### src/rtl/ringbuffer_ctrl.sv
// Capture ringbuffer sequencer between the LPC decoder and the UART serializer.
// RINGBUFFER_CTRL_DROPCNT_EN enables the saturating drop counter.
module ringbuffer_ctrl #(
  parameter int BITS     = 7,
  parameter int WIDTH    = 32,
  parameter int CNT_BITS = 16
) (
  input  logic                clk,
  input  logic                reset,
  input  logic                in_valid,
  input  logic [WIDTH-1:0]    in_data,
  input  logic [BITS-1:0]     rb_write_addr,
  input  logic [BITS-1:0]     rb_read_addr,
  input  logic                rb_empty,
  input  logic                rb_full,
  output logic                rb_write_done,
  output logic                rb_read_done,
  output logic                ram_wr_en,
  output logic [BITS-1:0]     ram_wr_addr,
  output logic [WIDTH-1:0]    ram_wr_data,
  output logic [BITS-1:0]     ram_rd_addr,
  input  logic [WIDTH-1:0]    ram_rd_data,
  output logic                out_valid,
  output logic [WIDTH-1:0]    out_data,
  input  logic                out_ready,
  output logic [CNT_BITS-1:0] drop_count
);

  typedef enum logic [1:0] {
    W_IDLE, W_COMMIT, W_SETTLE
  } wstate_t;

  typedef enum logic [2:0] {
    R_IDLE, R_FETCH, R_PRESENT, R_RELEASE, R_SETTLE
  } rstate_t;

  wstate_t          w_q, w_d;
  logic             wr_en_d, wr_done_d;
  logic [BITS-1:0]  wr_addr_d;
  logic [WIDTH-1:0] wr_data_d;

  rstate_t          r_q, r_d;
  logic             ov_d, rd_done_d;
  logic [WIDTH-1:0] od_d;
  logic [BITS-1:0]  rd_addr_q, rd_addr_d;

  always_comb begin
    w_d       = w_q;
    wr_en_d   = 1'b0;
    wr_done_d = 1'b0;
    wr_addr_d = ram_wr_addr;
    wr_data_d = ram_wr_data;
    unique case (w_q)
      W_IDLE: begin
        if (in_valid && !rb_full) begin
          wr_en_d   = 1'b1;
          wr_addr_d = rb_write_addr;
          wr_data_d = in_data;
          w_d       = W_COMMIT;
        end
      end
      W_COMMIT: begin
        wr_done_d = 1'b1;
        w_d       = W_SETTLE;
      end
      W_SETTLE: w_d = W_IDLE;
      default:  w_d = W_IDLE;
    endcase
  end

  always_ff @(posedge clk or negedge reset) begin
    if (!reset) begin
      w_q           <= W_IDLE;
      ram_wr_en     <= 1'b0;
      rb_write_done <= 1'b0;
      ram_wr_addr   <= '0;
      ram_wr_data   <= '0;
    end else begin
      w_q           <= w_d;
      ram_wr_en     <= wr_en_d;
      rb_write_done <= wr_done_d;
      ram_wr_addr   <= wr_addr_d;
      ram_wr_data   <= wr_data_d;
    end
  end

  // The RAM samples the address as the FSM leaves R_IDLE, so pass it through.
  assign ram_rd_addr = (r_q == R_IDLE) ? rb_read_addr : rd_addr_q;

  always_comb begin
    r_d       = r_q;
    ov_d      = out_valid;
    od_d      = out_data;
    rd_done_d = 1'b0;
    rd_addr_d = rd_addr_q;
    unique case (r_q)
      R_IDLE: begin
        if (!rb_empty) begin
          rd_addr_d = rb_read_addr;
          r_d       = R_FETCH;
        end
      end
      R_FETCH: begin
        ov_d = 1'b1;
        od_d = ram_rd_data;
        r_d  = R_PRESENT;
      end
      R_PRESENT: begin
        if (out_ready) begin
          ov_d      = 1'b0;
          rd_done_d = 1'b1;
          r_d       = R_RELEASE;
        end
      end
      R_RELEASE: r_d = R_SETTLE;
      R_SETTLE:  r_d = R_IDLE;
      default:   r_d = R_IDLE;
    endcase
  end

  always_ff @(posedge clk or negedge reset) begin
    if (!reset) begin
      r_q          <= R_IDLE;
      out_valid    <= 1'b0;
      out_data     <= '0;
      rb_read_done <= 1'b0;
      rd_addr_q    <= '0;
    end else begin
      r_q          <= r_d;
      out_valid    <= ov_d;
      out_data     <= od_d;
      rb_read_done <= rd_done_d;
      rd_addr_q    <= rd_addr_d;
    end
  end

`ifdef RINGBUFFER_CTRL_DROPCNT_EN
  logic drop;
  assign drop = in_valid && ((w_q != W_IDLE) || rb_full);

  always_ff @(posedge clk or negedge reset) begin
    if (!reset) begin
      drop_count <= '0;
    end else if (drop && (drop_count != {CNT_BITS{1'b1}})) begin
      drop_count <= drop_count + CNT_BITS'(1);
    end
  end
`else
  assign drop_count = '0;
`endif

endmodule

### config.mk
export PLATFORM = ihp-sg13g2
export DESIGN_NAME = ringbuffer_ctrl
export DESIGN_NICKNAME = d
export VERILOG_FILES = /design/src/rtl/ringbuffer_ctrl.sv
export SDC_FILE = /design/constraint.sdc
export NUM_CORES = 1
export LEC_CHECK = 0
export BUFFER_PORTS_ARGS = -buffer_cell sg13g2_buf_2
export CAP_MARGIN = 10
export CORE_UTILIZATION = 45
export CTS_CLUSTER_SIZE = 4
export DETAILED_ROUTE_END_ITERATION = 10
export GPL_TIMING_DRIVEN = 0
export PLACE_DENSITY = 0.78
export REMOVE_ABC_BUFFERS = 1
export SKIP_LAST_GASP = 1
export SYNTH_ARGS = -nofsm -noshare
export SYNTH_HDL_FRONTEND = slang
export SYNTH_SLANG_ARGS = --single-unit
export TNS_END_PERCENT = 50
### constraint.sdc
create_clock -name clk -period 1.2 [get_ports clk]
set_input_delay 0.3 -clock clk [delete_from_list [all_inputs] [get_ports clk]]
set_output_delay 0.3 -clock clk [all_outputs]
set_load 0.02 [all_outputs]
# After elaboration in Yosys (flattened, before gate mapping)
# Cells that the tools add are included.
# op_classes
n_eq_ne,7
mux,13
bitwise_logic,1
n_reduce_logical,9
# op_table
cell,n
3-bit case mux with 4 select lines,1
2-bit AND reduction,4
7-bit 2-to-1 mux,1
3-bit by 2-bit == test with 1-bit output (second input constant),2
1-bit 2-to-1 mux,6
3-bit 2-to-1 mux,2
2-bit inequality test (second input constant),3
2-bit case mux with 2 select lines,1
3-bit by 1-bit == test with 1-bit output (second input constant),1
3-bit logical NOT,1
2-bit by 1-bit == test with 1-bit output (second input constant),1
2-bit logical NOT,1
2-bit 2-to-1 mux,1
1-bit case mux with 2 select lines,1
2-bit nonzero test,1
1-bit logical AND,1
1-bit logical NOT,1
1-bit inverter,1
# word_totals
reg_bits,87
inputBits,84
out_inout_bits,98
word_cells,40

# Longest topological paths before layout
# depth
depth_word,4
ltp_mapped,4
ltp_nobuf,3

# Worst setup path before layout
# Ideal clock, no wire load.
# synth_timing
kind,input -> register
startpoint,input in_valid
endpoint,register ram_wr_addr[0]
setup_time_ns,0.122
arrival_ns,0.932
slack_ns,0.146
path_stages,4
n_path_buf,1
path_cell_list,inv_1 > nor4_2 > buf_8 > mux2_1
# synth_between
elab_chain_len,2
# synth_rtl
element,line_no,source
"start, declared",10,"input logic in_valid,"
1-bit logical AND,55,if (in_valid && !rb_full) begin
2-bit AND reduction (no source line),-,
"end signal, assigned",82,ram_wr_addr <= wr_addr_d;
"end, declared",19,"output logic [BITS-1:0] ram_wr_addr,"
# Every way passes these cells.
# A chain may end at the register's enable or synchronous reset.

# Worst setup path in the final report
# layout_timing
startpoint,register r_q[2]
endpoint,output ram_rd_addr[3]
# layout_between
elab_chain_len,2
# layout_rtl
element,line_no,source
"start, declared",42,"rstate_t r_q, r_d;"
"start signal, assigned",129,r_q <= r_d;
3-bit logical NOT,88,assign ram_rd_addr = (r_q == R_IDLE) ? rb_read_addr : rd_addr_q;
7-bit 2-to-1 mux,88,
"end, declared",21,"output logic [BITS-1:0] ram_rd_addr,"
# Every way passes these cells.

==> results.cfg <==
[status]
status = finished with violations
violations = max-fanout violations, negative setup slack

[die]
die_area_um2 = 23630
start_util_pct = 45.84
fp.dieH_um = 153.7
core_um2 = 13840
io_pins = 182
tapCellCount = 0
placementRows = 31
die_w_um = 153.7

[finish]
design_area_um2 = 8455
nets = 508
utilization_pct = 61.11
drive_gt1_share_pct = 47.10
fillers = 678
area_growth_pct = 33.30
diodes = 0

[pwr]
switching_share_pct = 23.65
clkPwrFrac_pct = 16.6
p_per_area_nw_per_um2 = 1243
power_leakage_nw = 404.9
p_sw_mw = 2.485
internal_power_mw = 8.024
p_comb_share_pct = 30.1
ir_drop_v = 0.01360
power_mw = 10.51
p_seq_share_pct = 53.2

[critical_path]
r2r_start = w_q[0]
endpoint_kind = output pin
critPathMaxFanout = 8
crit_chain = nor3_2 -> buf_8 -> mux2_2 -> buf_8
worst-setup-path-type = flop to output pin
cp_slowest_cell = dfrbpq_2
cpPeakStageDelay_ns = 0.19
critPathLaunchType = flop
crit_top_cell = buf_8
startpoint = r_q[2]
critPathRequiredTime_ns = 0.90
critPathArrivalTime_ns = 1.02

[clock_tree]
clock_latency_ns = 0.33
clock_path_buffers = 2
cts.sinks = 87
tritoncts = built
path_clk_slew_ns = 0.04
ctsRootBufferMaster = buf_4
cts-htree-levels = 4
cts_inserted_buffers = 17

[worst_hold_path]
hold_start = rb_full
hold_class = input port to flop

[timing]
fanout_violations = 1
min_period_ns = 1.324
max_slew_margin_pct = 90.58
timing.fmax_mhz = 755.5
hold_viol = 0
worst_slack_ns = -0.1236
worst_pin_slew_ns = 0.2361
maxSlewViolCount = 0
fin_skew_ns = 0.003117
period_share_pct = 110.3
setup_viol = 7
rsz0062_at_grt = yes

[yosys]
synth_cell_types = 19
synth-simple-area-share_pct = 2.603
synth_xor_area_share_pct = 0.2288
synth_compound_area_share_pct = 0.2860
synth_area_per_cell_um2 = 29.10
syn_inst = 218
synth-seq-cells = 87
ys_seq_area_share_pct = 67.19
synth.area.mux_share_pct = 24.51
synth_comb_area_leader = multiplexers
netlist_area_um2 = 6343
yosys_warnings = 1

[place]
dpl.hpwl_um = 11000
pre_cts_slack_ns = -0.3097
gp_congestion = 0.5468
io_buffer_count = 165
place_area_um2 = 7840

[drt]
routed_wl_um = 13760
drt_iter0_drc = 80
wl_metal4_um = 144
wl_per_cell_um = 31.94
drt_pass1_iterations = 4
ant_nets = 0
num_vias = 2312
viasPerCell = 5.364
wl_metal2_um = 7776
routed-wl-metal3_um = 5842
remaining_drc_errors = 0

[global_route]
grt.total_usage_pct = 7.882
grt_pass1_wl_um = 19970
grt_pass1_vias = 2586
grt_antenna_before_repair = 0
grt_start_max_net_pins = 17
grt-ovfl-total = 0

[job]
drv_cap = 0
final timing paths:
check,end,cells after the start,slack (ns)
worst min-delay path,w_q[0],2,0.11
worst max-delay path,ram_rd_addr[3],4,-0.12
max in group asynchronous,out_data[0],4,0.34
min in group asynchronous,ram_wr_en,2,0.29
worst min register to register,rb_write_done,1,0.29
worst max register to register,ram_wr_data[3],5,0.04
worst max-delay path, delay by kind of cell, from the launching register on:
kind | cells | cell delay, ns
mux | 1 | 0.19
buf+inv | 2 | 0.20
flops | 1 | 0.19
simple gates | 1 | 0.11
synth_stat cells:
| master | count | area share, % |
|---|---|---|
| tielo | 1 | 0.11 |
| nor3_2 | 2 | 0.51 |
| mux2_1 | 78 | 22 |
| nor4_2 | 1 | 0.34 |
| and2_1 | 1 | 0.14 |
| nor2b_1 | 2 | 0.29 |
| dfrbpq_1 | 87 | 67 |
| buf_1 | 16 | 1.8 |
| nor2_1 | 2 | 0.23 |
| mux2_2 | 7 | 2.2 |
| nor4_1 | 1 | 0.17 |
| nor2b_2 | 1 | 0.20 |
| inv_1 | 3 | 0.26 |
| xnor2_1 | 1 | 0.23 |
| nand2_1 | 2 | 0.23 |
| buf_8 | 8 | 3.0 |
| nand3b_1 | 1 | 0.20 |
| o21ai_1 | 2 | 0.29 |
| nor3_1 | 2 | 0.29 |
per-layer routing:
| layer | GRT usage (%) | vias up | share of wire, % |
|---|---|---|---|
| Metal4 | 0 | 0 | 1.0 |
| Metal2 | 20.85 | 1075 | 56 |
| Metal1 | - | 1222 | - |
| Metal3 | 11.77 | 15 | 42 |
| Metal5 | 0 | - | 0 |
metrics by stage:
step           TNS [ns]  hold WS (ns)  instances
6_report        -0.8190        0.1130        431
5_1_grt          -1.443       0.08096        431
4_1_cts          -1.871        0.1041        431
3_5_place_dp     -4.271        0.2865        401
3_3_place_gp    -110.00        0.2695        374
2_1_floorplan    -45.26        0.2628        209
power by group through the flow:
| stage | logic [mW] | clock network (mW) | registers (mW) |
|---|---|---|---|
| 2_1_floorplan | 1.26 | 0 | 6.06 |
| 6_report | 3.17 | 1.75 | 5.59 |
| 4_1_cts | 3.17 | 1.79 | 5.60 |
| 3_5_place_dp | 2.82 | 0 | 5.65 |
| 5_1_grt | 3.36 | 1.91 | 5.68 |
| 3_3_place_gp | 2.80 | 0 | 5.62 |
registers in the layout, summed over array words and instances, names as in the netlist:
name,flops
out_data,32
out_valid,1
r_q,3
ram_wr_addr,7
ram_wr_data,32
ram_wr_en,1
rb_read_done,1
rb_write_done,1
rd_addr_q,7
w_q,2
cell usage in the layout (no fill, tap or decap):
master	instances
mux2_1	78
nor4_2	1
o21ai_1	2
nand2_1	2
tielo	16
nor3_2	2
buf_8	24
nor2_1	2
dfrbpq_1	84
nor3_1	2
xnor2_1	1
inv_1	12
and2_1	1
dfrbpq_2	3
nand3b_1	1
buf_4	3
buf_1	24
buf_2	162
nor2b_1	2
nor2b_2	1
mux2_2	7
nor4_1	1
logic make-up after synthesis:
logic type / after synthesis
buffers and inverters: 27
flip-flops: 87
AO/OA/AOI/OAI: 2
multiplexers: 85
other: 1
XOR/XNOR: 1
AND/OR/NAND/NOR: 15
final cells by class:
class                   count  area (µm²)  area share, %
inverters                   3       16.33         0.1931
multi-input cells         103        1753          20.73
clock inverters             9       48.99         0.5794
tie cells                  16       116.1          1.373
flip-flops and latches     87        4267          50.47
repair buffers            196        1862          22.02
clock buffers              17       391.9          4.635
what timing repair did:
action	CTS	global route
pin swaps	1	0
hold buffers	0	0
gates resized for setup	13	5
endpoints found under the setup margin	40	34
setup buffers	4	0
(Power assumes the default switching activity.)
